<file path="src/rtl/hazard_stall_ctrl.sv">
// Stall/flush controller for the 5-stage pipeline: load-use, branch-operand and HI/LO hazards,
// plus the mult/div busy sequencer. Define HAZ_PERF_CNT_EN to add the stall_cycles counter.
module hazard_stall_ctrl #(
   parameter int unsigned MULT_CYCLES = 5,
   parameter int unsigned DIV_CYCLES  = 10
) (
   input  logic        clk,
   input  logic        reset,
   input  logic [31:0] instr_d,
   input  logic [31:0] instr_e,
   input  logic [31:0] instr_m,
   output logic        stall_pc,
   output logic        stall_fd,
   output logic        flush_de,
   output logic        md_start,
   output logic        md_busy,
   output logic [3:0]  md_count
`ifdef HAZ_PERF_CNT_EN
   ,
   output logic [31:0] stall_cycles
`endif
);

   localparam logic [3:0] MultLoad = 4'(MULT_CYCLES);
   localparam logic [3:0] DivLoad  = 4'(DIV_CYCLES);

   typedef enum logic {StIdle, StBusy} state_e;

   state_e     state_q, state_d;
   logic [3:0] count_q, count_d;

   logic [5:0] op_d, fn_d, op_e, fn_e, op_m;
   logic [4:0] rs_d, rt_d, rt_e, rd_e, rt_m;

   logic       e_is_load, e_md_issue, e_r_write, e_i_write;
   logic [4:0] dest_e, m_load_rt;
   logic       d_branch, d_jr, d_md_use;
   logic       br_rs, br_rt;
   logic       lu_haz, br_haz, md_haz, stall;

   assign op_d = instr_d[31:26];
   assign fn_d = instr_d[5:0];
   assign rs_d = instr_d[25:21];
   assign rt_d = instr_d[20:16];
   assign op_e = instr_e[31:26];
   assign fn_e = instr_e[5:0];
   assign rt_e = instr_e[20:16];
   assign rd_e = instr_e[15:11];
   assign op_m = instr_m[31:26];
   assign rt_m = instr_m[20:16];

   always_comb begin
      e_is_load  = (op_e == 6'h23);
      e_md_issue = (op_e == 6'h00) && (fn_e[5:2] == 4'b0110);
      // jr and mult/div write no GPR even though they are R-type
      e_r_write  = (op_e == 6'h00) && (fn_e != 6'h08) && !e_md_issue;
      e_i_write  = e_is_load || (op_e[5:3] == 3'b001);
      dest_e     = e_r_write ? rd_e : (e_i_write ? rt_e : 5'd0);
      m_load_rt  = (op_m == 6'h23) ? rt_m : 5'd0;

      d_branch   = (op_d == 6'h04) || (op_d == 6'h05);
      d_jr       = (op_d == 6'h00) && (fn_d == 6'h08);
      d_md_use   = (op_d == 6'h00) && ((fn_d[5:2] == 4'b0100) || (fn_d[5:2] == 4'b0110));

      lu_haz     = e_is_load && (rt_e != 5'd0) && ((rt_e == rs_d) || (rt_e == rt_d));
      br_rs      = ((dest_e != 5'd0) && (dest_e == rs_d)) ||
                   ((m_load_rt != 5'd0) && (m_load_rt == rs_d));
      br_rt      = ((dest_e != 5'd0) && (dest_e == rt_d)) ||
                   ((m_load_rt != 5'd0) && (m_load_rt == rt_d));
      br_haz     = (d_branch && (br_rs || br_rt)) || (d_jr && br_rs);
      md_haz     = d_md_use && (e_md_issue || (state_q == StBusy));
      stall      = lu_haz || br_haz || md_haz;
   end

   assign stall_pc = stall;
   assign stall_fd = stall;
   assign flush_de = stall;
   assign md_start = e_md_issue;
   assign md_busy  = (state_q == StBusy);
   assign md_count = count_q;

   // A second issue while busy cannot happen in a correctly stalled pipeline; it is ignored.
   always_comb begin
      state_d = state_q;
      count_d = count_q;
      unique case (state_q)
         StIdle: begin
            if (e_md_issue) begin
               state_d = StBusy;
               count_d = fn_e[1] ? DivLoad : MultLoad;
            end
         end
         StBusy: begin
            count_d = count_q - 4'd1;
            if (count_q == 4'd1) begin
               state_d = StIdle;
            end
         end
         default: begin
            state_d = StIdle;
            count_d = 4'd0;
         end
      endcase
   end

   always_ff @(posedge clk) begin
      if (reset) begin
         state_q <= StIdle;
         count_q <= 4'd0;
      end else begin
         state_q <= state_d;
         count_q <= count_d;
      end
   end

`ifdef HAZ_PERF_CNT_EN
   logic [31:0] stall_cycles_q, stall_cycles_d;

   always_comb begin
      stall_cycles_d = stall_cycles_q;
      if (stall) begin
         stall_cycles_d = stall_cycles_q + 32'd1;
      end
   end

   always_ff @(posedge clk) begin
      if (reset) begin
         stall_cycles_q <= 32'd0;
      end else begin
         stall_cycles_q <= stall_cycles_d;
      end
   end

   assign stall_cycles = stall_cycles_q;
`endif

endmodule

</file>
<file path="config.mk">
export PLATFORM = asap7
export DESIGN_NAME = hazard_stall_ctrl
export DESIGN_NICKNAME = d
export VERILOG_FILES = /design/src/rtl/hazard_stall_ctrl.sv
export SDC_FILE = /design/constraint.sdc
export NUM_CORES = 1
export LEC_CHECK = 0
export BUFFER_PORTS_ARGS = -buffer_cell BUFx2_ASAP7_75t_R
export CORE_MARGIN = 1
export CORE_UTILIZATION = 35
export CORNER = TC
export CTS_BUF_LIST = BUFx16f_ASAP7_75t_R
export CTS_CLUSTER_DIAMETER = 15
export DETAILED_ROUTE_END_ITERATION = 10
export MAX_ROUTING_LAYER = M5
export PLACE_DENSITY = 0.75
export SYNTH_ARGS = -nofsm -noshare
export SYNTH_HDL_FRONTEND = slang
export SYNTH_SLANG_ARGS = --single-unit
</file>
<file path="constraint.sdc">
# times in ps, capacitances in fF
create_clock -name clk -period 320 [get_ports clk]
set_input_delay 64 -clock clk [delete_from_list [all_inputs] [get_ports clk]]
set_output_delay 64 -clock clk [all_outputs]
set_load 2 [all_outputs]
</file>
==> summary.md, run 1 <==
| Metric | Value |
|---|---|
| Synth Warn # | 1 |
| Least-Margin Pin Slew | 54.6 ps |
| Gpl congestion | 0.608 |
| Post-Syn Instances | 143 |
| Final setup vio count | 3 |
| Arr. time, crit path | 312 ps |
| Height of the die | 8.87 µm |
| Synth cell types | 30 |
| Synth top area cells | XNOR2x2 14%, XOR2x2 9.7%, DFFHQNx1 8.8%, AND3x1 8.5%, AO32x1 6.4% |
| Total gr overflow | 0 |
| Chip width | 8.87 µm |
| Initial Util | 35.9% |
| Clock transition at path regs | roughly 7 ps |
| CP max FO | 5 |
| CP endpoint kind | output pin |
| Worst-Skew Late Latency | around 34 ps |
| Bufs and invs on worst path | 2 |
| Sequential fraction of the synthesis area | 8.83% |
| Critical path, cell by cell | BUFx12f > AND3x1 > AO32x1 > AO32x1 > OR5x1 > AND3x1 > AO221x2 > BUFx3 |
| I/O pin count | roughly 110 |
| Max-cap violations | 0 |
| DR DRC count | 0 |
| Mean routed wirelength per cell | roughly 1.5 µm |
| Synthesized area | around 17 µm² |
| HP Start | reset |
| Critical path class | in -> out |
| Clock power share | a little over half |
| Syn Area/Cell | between 0.1 and 0.15 µm² |
| Asr flop ratio synth | 0% |
| PD cells | 5510 nW/µm² |
| Clock root buffer master | BUFx16f |
| First-pass GRT wire length | between 700 and 800 µm |
| P_int | 0.118 mW |
| Area of the core | 45.9 µm² |
| Row Count | 25 |
| RR Startpoint | md_busy$_SDFF_PP0_ |
| Worst path max stage delay | between 50 and 60 ps |
| CP delay by family, top | compound AO/OA/AOI/OAI gates |
| Via count | roughly 1700 |
| CP startpoint kind | primary input |
| Top-area cell type share of the netlist area | about 14% |
| Maximum vdd drop | 2540 µV |
| CTS Sinks | 5 |
| Area growth syn-to-layout | 66.8% |
| Share of layout cells above drive strength 1 | 62.1% |
| Worst rel slew slack | 82.9% |
| Vias in the first global route | around 1800 |
| RSZ-0062 raised after global routing | yes |
| Post-route clock skew | 0.964 ps |
| Post-DR vias/cell | about 5.9 |
| 1st-pass router iterations | 4 |
| Flops & latches, synth | 5 |
| Worst Hold Class | in -> reg |
| Post-synth top area cell | XNOR2x2 |
| CTS H-tree depth | 1 |
| Switching fraction of total power | between 20% and 30% |
| Outcome | finished, violations left |
| Comb power frac | 35.3% |
| Area of the die | roughly 79 µm² |
| Final worst path period share | 118% |
| Syn Nets | 241 |
| Failing checks | setup timing |
| Post-route ant nets | 0 |
| Tot GR Track Use | under 10% |
| Flop pwr share | 12.5% |
| Fmax | 2660 MHz |
| Worst hold slack | 46.7 ps |
| Initial DRC Count | 21 |
| Total Neg Setup Slack | -168 ps |
| Final min period | 376 ps |
| Dpl hpwl | 399 µm |
| Synth top cells by count | 23 x INVx1, 16 x AND3x1, 14 x XNOR2x2, 10 x XOR2x2, 9 x AO32x1 |
| Nets | 347 |
| Final hold violation count | 0 |
| CP max-delay cell | OR5x1 |
| Largest net degree at the start of global routing | 9 |
| P_leak | about 27 nW |
| Num CTS Buffers | 3 |
| Final Max Slew Viols | 0 |
| Drt total wl | 450 µm |
| Clk buf depth | 2 |
| Top-count cell post-synth | INVx1 |
| CTS tree | done |
| Worst Setup SP | instr_e[31] |
| PortBufs | 65 |
| Req. time, crit path | 256 ps |
| N_diodes | 0 |
| Setup WS post-layout | -56.2 ps |
| Switching power | 0.0336 mW |
| Ys flop type | DFFHQNx1 |
==> power groups by stage <==
stage / sequential [mW] / clock (mW) / combinational (mW)
after detailed placement: 0.0193 / 0 / 0.0513
after global routing: 0.0190 / 0.0807 / 0.0559
after global placement: 0.0193 / 0 / 0.0509
after CTS: 0.0190 / 0.0793 / 0.0534
final: 0.0190 / 0.0791 / 0.0535
after floorplan: 0.0193 / 0 / 0.0226
==> cell type report <==
class                      count  area, µm²
fill                         263       18.4
timing repair buffer         105       8.92
tap                           50       1.46
inverter                      23       1.01
clock inverter                 1     0.0437
multi-input combinational    111       13.7
clock buffer                   3      0.962
sequential                     5       1.46
==> per-stage QoR <==
step	std cells	area (µm²)	util, %	setup WS, ps	power, mW
after floorplan	143	16.5	-	-32.0	0.0419
after global placement	291	25.7	56.1	-62.1	0.0701
after detailed placement	291	25.7	56.1	-63.3	0.0706
after CTS	297	27.4	59.7	-55.8	0.152
after global routing	298	27.5	59.9	-64.6	0.156
final	298	27.5	59.9	-56.2	0.152
==> layout by cell type, fill, tap and decap left out, drive strengths merged <==
cell type,n
AND3,16
NOR2,5
BUF,108
DFFHQN,5
OA22,1
XOR2,10
AO211,1
OA21,6
OA211,4
AND5,1
AO21,5
OA221,1
AND4,5
AOI21,2
OR3,3
OR5,6
AO32,9
OR2,6
AO221,2
INV,24
XNOR2,14
NAND2,2
NOR3,3
OAI21,1
AOI211,3
OAI22,1
OR4,4
==> flip-flops by register name, summed over array words and instances (netlist names) <==
name,count
md_busy,1
md_count,4
==> what timing repair did <==
item / in CTS / in global routing
setup buffers: 2 / 1
hold endpoints to repair: 0 / 0
resized for setup: 18 / 1
gates cloned: 0 / 0
setup endpoints to repair: 3 / 3
pin swaps: 9 / 5
hold buffers: 0 / 0
==> kinds of logic after synthesis <==
family                 count (synthesis)  synth area share, %
AO/OA/AOI/OAI                         36                 27.3
buffers and inverters                 27                 8.30
XOR/XNOR                              24                 23.3
flip-flops                             5                 8.83
AND/OR/NAND/NOR                       51                 32.2
==> final timing paths <==
path,cells after the start,to,slack [ps]
setup reg to reg,6,md_count[3]$_SDFFE_PP0P_,125
hold reg to reg,2,md_count[1]$_SDFFE_PP0P_,88
setup / recovery,8,stall_fd,-56
hold / removal,2,md_count[0]$_SDFFE_PP0P_,47
==> per-layer routing <==
metal | track usage [%] | vias up | wire length [µm]
M7 | - | - | 0
M5 | 3.10 | 0 | 29
M6 | - | 0 | 0
M1 | - | 741 | -
M3 | 15.1 | 110 | 213
M4 | 1.53 | 44 | 35
M2 | 15.8 | 850 | 171
(Power assumes the default switching activity.)
==> run 2, diff against run 1 <==
--- a/config.mk
+++ b/config.mk
@@ -6,6 +6,7 @@
 export NUM_CORES = 1
 export LEC_CHECK = 0
 export BUFFER_PORTS_ARGS = -buffer_cell BUFx2_ASAP7_75t_R
+export CORE_ASPECT_RATIO = 1.5
 export CORE_MARGIN = 1
 export CORE_UTILIZATION = 35
 export CORNER = TC
==> run 2 against run 1 <==
  * The flow still finishes with violations (setup timing)
  * Critical path depth did not move
  * Fmax rose by 0.15%
  * Cell area fell by 1.2%
  * Register-to-register slack barely moved
  * Sequential share of layout area rose by 0.062 points
  * Die area rose by 0.70%
  * Non-clock buffer count fell by 8
  * Clock power fell by 0.6%
  * Utilization rose by 0.45 points
  * Worst hold slack improved by 0.21 ps
  * Wire length rose by 1.6%
  * First-iteration DRC count rose by 71%
  * Critical path type unchanged
  * Critical endpoint is now stall_pc
  * Largest cell class unchanged
==> summary.md, run 2 (same netlist as run 1, synthesis figures left out) <==
| Metric | Value |
|---|---|
| Outcome | finished, violations left |
| Failing checks | setup timing |
| Area growth syn-to-layout | 64.8% |
| Clock power share | 52.3% |
| Row Count | 30 |
| Flop2flop setup slack | 124 ps |
| Worst Setup EP | stall_pc |
| Worst reg2reg path depth | 6 |
| N_diodes | 0 |
| Largest net degree at the start of global routing | 14 |
| Post-route clock skew | 0.709 ps |
| Post-route ant nets | 0 |
| Mean routed wirelength per cell | 1.52 µm |
| Dpl hpwl | a little over 400 µm |
| Worst path max stage delay | 55 ps |
| P_int | 0.117 mW |
| Most frequent cells in the layout | 56 x BUFx2, 34 x BUFx3, 24 x INVx1, 16 x AND3x1, 14 x XNOR2x2 |
| Critical path, cell by cell | BUFx12f > AND3x1 > AO32x1 > AO32x1 > OR5x1 > AND3x1 > AO221x2 > BUFx3 |
| Initial Util | between 30% and 40% |
| Height of the die | around 10 µm |
| Worst rel slew slack | 81.0% |
| P_leak | 25.4 nW |
| Max-cap violations | 0 |
| Arr. time, crit path | 312 ps |
| Least-Margin Pin Slew | slightly above 60 ps |
| Max reg flops | 4 |
| Worst Hold Class | in -> reg |
| Post-DR vias/cell | about 6 |
| WP depth | 8 |
| Cts hold-fix bufs | 0 |
| Worst-Skew Late Latency | approximately 34 ps |
| Comb power frac | 35.0% |
| Drt total wl | around 460 µm |
| I/O pin count | 107 |
| Final min period | 376 ps |
| CTS tree | done |
| Switching power | 0.0331 mW |
| Dpl ws | -61.8 ps |
| Clock root buffer master | BUFx16f |
| CTS H-tree depth | 1 |
| Total gr overflow | 0 |
| Final Max Slew Viols | 0 |
| Final worst path period share | 117% |
| Tot GR Track Use | ~9.0% |
| Area of the core | 45.1 µm² |
| Chip width | 7.61 µm |
| Setup WS post-layout | -55.7 ps |
| Req. time, crit path | 256 ps |
| CTS Sinks | 5 |
| CP delay by family, top | compound AO/OA/AOI/OAI gates |
| CP endpoint kind | output pin |
| 1st-pass router iterations | 2 |
| Final setup vio count | 3 |
| Nets | 339 |
| Bufs and invs on worst path | 2 |
| First-pass GRT wire length | 742 µm |
| PortBufs | 65 |
| Worst r2r dst | md_count[3]$_SDFFE_PP0P_ |
| DR DRC count | 0 |
| Gpl congestion | between 0.5 and 0.6 |
| RR Startpoint | md_busy$_SDFF_PP0_ |
| Num CTS Buffers | 3 |
| Fillers | 237 |
| Clk buf depth | 2 |
| CP max-delay cell | OR5x1 |
| CP startpoint kind | primary input |
| RSZ-0062 raised after global routing | yes |
| Total Neg Setup Slack | -167 ps |
| Clock transition at path regs | 7 ps |
| Share of layout cells above drive strength 1 | 60.8% |
| Final hold violation count | 0 |
| Initial DRC Count | 36 |
| PD cells | ~5500 nW/µm² |
| Worst Setup SP | instr_e[27] |
| Most common cell after layout, fill and taps aside | BUFx2 |
| CP max FO | 5 |
| Switching fraction of total power | 22.0% |
| Area of the die | 79.2 µm² |
| Vias in the first global route | 1850 |
| Maximum vdd drop | 2420 µV |
| Via count | roughly 1800 |
| Flop pwr share | 12.6% |
| Critical path class | in -> out |
| Fmax | 2660 MHz |
-- run 2: metrics by stage --
step	total power [mW]	cells	utilization (%)	hold slack (ps)	area (µm²)
floorplan	0.0419	143	-	61.2	16.5
global placement	0.0690	295	56.5	82.6	25.5
detailed placement	0.0694	295	56.5	83.1	25.5
CTS	0.150	300	60.4	47.3	27.2
global route	0.154	300	60.4	47.4	27.2
finish	0.150	300	60.4	46.9	27.2
-- run 2: worst min-delay path by stage --
stage | from | endpoint | slack [ps] | depth (start not counted)
6_report | reset | md_count[0]$_SDFFE_PP0P_ | 47 | 2
3_3_place_gp | reset | md_count[0]$_SDFFE_PP0P_ | 83 | 2
4_1_cts | reset | md_count[0]$_SDFFE_PP0P_ | 47 | 2
3_5_place_dp | reset | md_count[0]$_SDFFE_PP0P_ | 83 | 2
2_1_floorplan | reset | md_count[0]$_SDFFE_PP0P_ | 61 | 1
5_1_grt | reset | md_count[2]$_SDFFE_PP0P_ | 47 | 2
-- run 2: repair_timing --
| action | 4_1_cts | 5_1_grt |
|---|---|---|
| pin swaps | 8 | 5 |
| setup buffers | 1 | 0 |
| endpoints found under the setup margin | 3 | 3 |
| gates resized for setup | 21 | 0 |
-- run 2: routing by layer --
| layer | vias up | GRT usage [%] | wire [µm] |
|---|---|---|---|
| M1 | 725 | - | - |
| M2 | 875 | 10.7 | 138 |
| M3 | 112 | 16.1 | 235 |
| M4 | 45 | 2.02 | 33 |
| M5 | 0 | 4.63 | 49 |
| M6 | 0 | - | 0 |
| M7 | - | - | 0 |
-- run 2: final cells by class --
cell class	count	area, µm²	share of cell area (%)
clock buffer	3	0.962	3.54
multi-input combinational	111	13.7	50.3
sequential	5	1.46	5.36
timing repair buffer	97	8.31	30.5
clock inverter	1	0.0437	0.161
tap	60	1.75	6.43
inverter	23	1.01	3.70
-- run 2: power groups by stage --
stage | Clock [mW] | Sequential (mW) | Combinational (mW)
3_5_place_dp | 0 | 0.0193 | 0.0502
5_1_grt | 0.0801 | 0.0190 | 0.0546
2_1_floorplan | 0 | 0.0193 | 0.0226
6_report | 0.0786 | 0.0190 | 0.0527
3_3_place_gp | 0 | 0.0193 | 0.0497
4_1_cts | 0.0786 | 0.0190 | 0.0527
==> run 3, diff against run 2 <==
--- a/config.mk
+++ b/config.mk
@@ -14,7 +14,7 @@
 export CTS_CLUSTER_DIAMETER = 15
 export DETAILED_ROUTE_END_ITERATION = 10
 export MAX_ROUTING_LAYER = M5
-export PLACE_DENSITY = 0.75
+export PLACE_DENSITY_LB_ADDON = 0.12
 export SYNTH_ARGS = -nofsm -noshare
 export SYNTH_HDL_FRONTEND = slang
 export SYNTH_SLANG_ARGS = --single-unit
==> constraint.sdc (replaced) <==
# times in ps, capacitances in fF
create_clock -name clk -period 390 [get_ports clk]
set_input_delay 78 -clock clk [delete_from_list [all_inputs] [get_ports clk]]
set_output_delay 78 -clock clk [all_outputs]
set_load 2 [all_outputs]
==> run 3 against run 2 <==
  * The flow still finishes with violations (setup timing)
  * Sequential power down 18%
  * Clock power down 18%
  * Die area unchanged
  * Critical path depth unchanged
  * Cell count down 3.3%
  * Setup slack better by 43 ps
  * Utilization down 2.4 points
  * Total power down 20%
  * Via count up 0.11%
  * Largest cell class unchanged
  * Largest power group unchanged
==> summary.md, run 3 (same netlist as run 1, synthesis figures left out) <==
| Metric | Value |
|---|---|
| Area after DPL | 24.5 µm² |
| Arr. time, crit path | 325 ps |
| Worst reg2reg path depth | 6 |
| I/O pin count | 107 |
| Hold path cells | 2 |
| Gpl congestion | 0.602 |
| Outcome | finished, violations left |
| Total gr overflow | 0 |
| Area of the die | 79.2 µm² |
| Placed insts | between 200 and 300 |
| 1st-pass router iterations | 4 |
| Initial DRC Count | 34 |
| Multi-input gate area | between 10 and 15 µm² |
| Final worst path period share | 103% |
| Worst rel slew slack | 80.6% |
| Nets | 329 |
| Maximum vdd drop | 1960 µV |
| Max reg flops | 4 |
| Final Max Slew Viols | 0 |
| Initial Util | 36.6% |
| CP startpoint kind | primary input |
| N_diodes | 0 |
| Post-route ant nets | 0 |
| Final min period | 403 ps |
| Least-Margin Pin Slew | between 60 and 70 ps |
| RSZ-0062 raised after global routing | yes |
| CP endpoint kind | output pin |
| Vias in the first global route | 1883 |
| P_leak | ~24 nW |
| Failing checks | setup timing |
| Worst Setup SP | instr_e[31] |
| CTS H-tree depth | 1 |
| Req. time, crit path | 312 ps |
| Area growth syn-to-layout | 58.3% |
| CTS tree | done |
| HP Start | reset |
| Post-DR vias/cell | 6.07 |
| Drt total wl | 472 µm |
| Critical path class | in -> out |
| CP max FO | 5 |
| Setup WS post-layout | -12.7 ps |
| Finished Layout Cells | 290 |
| Mean routed wirelength per cell | 1.63 µm |
| Final Cell Area | roughly 26 µm² |
| CTS Sinks | 5 |
| Total Neg Setup Slack | -38.1 ps |
| Via count | 1759 |
| Grt M3 use | 17.2% |
| Worst-Skew Late Latency | approximately 34 ps |
| PortBufs | 65 |
| Post-route clock skew | between 0.7 and 0.8 ps |
| Share of layout cells above drive strength 1 | between 50 and 60% |
| M4 Use GR | 1.25% |
| Fmax | about 2500 MHz |
| Most frequent cells in the layout | 56 x BUFx2, 25 x BUFx3, 24 x INVx1, 16 x AND3x1, 14 x XNOR2x2 |
| Final hold violation count | 0 |
| Max-cap violations | 0 |
| Area of the core | 45.1 µm² |
| Worst Hold Class | in -> reg |
| Fillers | 288 |
| Largest net degree at the start of global routing | 9 |
| Height of the die | around 10 µm |
| Clock root buffer master | BUFx16f |
| Post-layout util | 58.0% |
| Clock transition at path regs | 7 ps |
| Most common cell after layout, fill and taps aside | BUFx2 |
| Grt M2 use | a little under an eighth |
| Final setup vio count | 3 |
| Num CTS Buffers | 3 |
| Gr busiest metal | M3 |
| Chip width | 7.61 µm |
| PD cells | 4600 nW/µm² |
| First-pass GRT wire length | 767 µm |
| DR DRC count | 0 |
| Clk buf depth | 2 |
| Row Count | 30 |
| RR Startpoint | md_busy$_SDFF_PP0_ |
| Reg area | 1.46 µm² |
| Tot GR Track Use | a little under a tenth |
| Worst hold slack | 63.1 ps |
| Dpl hpwl | between 400 and 500 µm |
[run 3: power breakdown]
part / internal, mW / switching, mW
Clock: 0.0534 / 0.0110
Combinational: 0.0247 / 0.0155
Sequential: 0.0155 / 0.0000403
Total: 0.0936 / 0.0266
[run 3: timing repair]
item                       in CTS  in global routing
resized for setup              16                  3
hold buffers                    0                  0
setup endpoints to repair       3                  3
setup buffers                   0                  1
pin swaps                       8                  5
[run 3: layout make-up]
type / count / area share, %
Timing Repair Buffer: 87 / 27.7
Multi-Input combinational cell: 111 / 52.3
Sequential cell: 5 / 5.58
Inverter: 23 / 3.85
Clock buffer: 3 / 3.68
Tap cell: 60 / 6.70
Clock inverter: 1 / 0.167
[run 3: layer usage]
metal | wire length (µm) | vias up
M1 | - | 705
M2 | 133 | 895
M3 | 264 | 109
M4 | 25 | 50
M5 | 49 | 0
M6 | 0 | 0
M7 | 0 | -
[run 3: critical path, stage by stage]
cell and delay (ps):
BUFx12f 13, AND3x1 18, AO32x1 39, AO32x1 44, OR5x1 53, AND3x1 19
AO221x2 38, BUFx3 22
[run 3: path summary, 6_finish.rpt]
| path | slack, ps | endpoint |
|---|---|---|
| max | -13 | stall_fd |
| min | 63 | md_count[2]$_SDFFE_PP0P_ |
| max reg2reg | 146 | md_count[3]$_SDFFE_PP0P_ |
| min reg2reg | 87 | md_count[1]$_SDFFE_PP0P_ |
[run 3: stage by stage]
step	setup WS, ps	power, mW
after floorplan	2.82	0.0344
final	-12.7	0.120
after global routing	-19.3	0.123
after global placement	-15.8	0.0540
after CTS	-12.6	0.120
after detailed placement	-17.9	0.0546
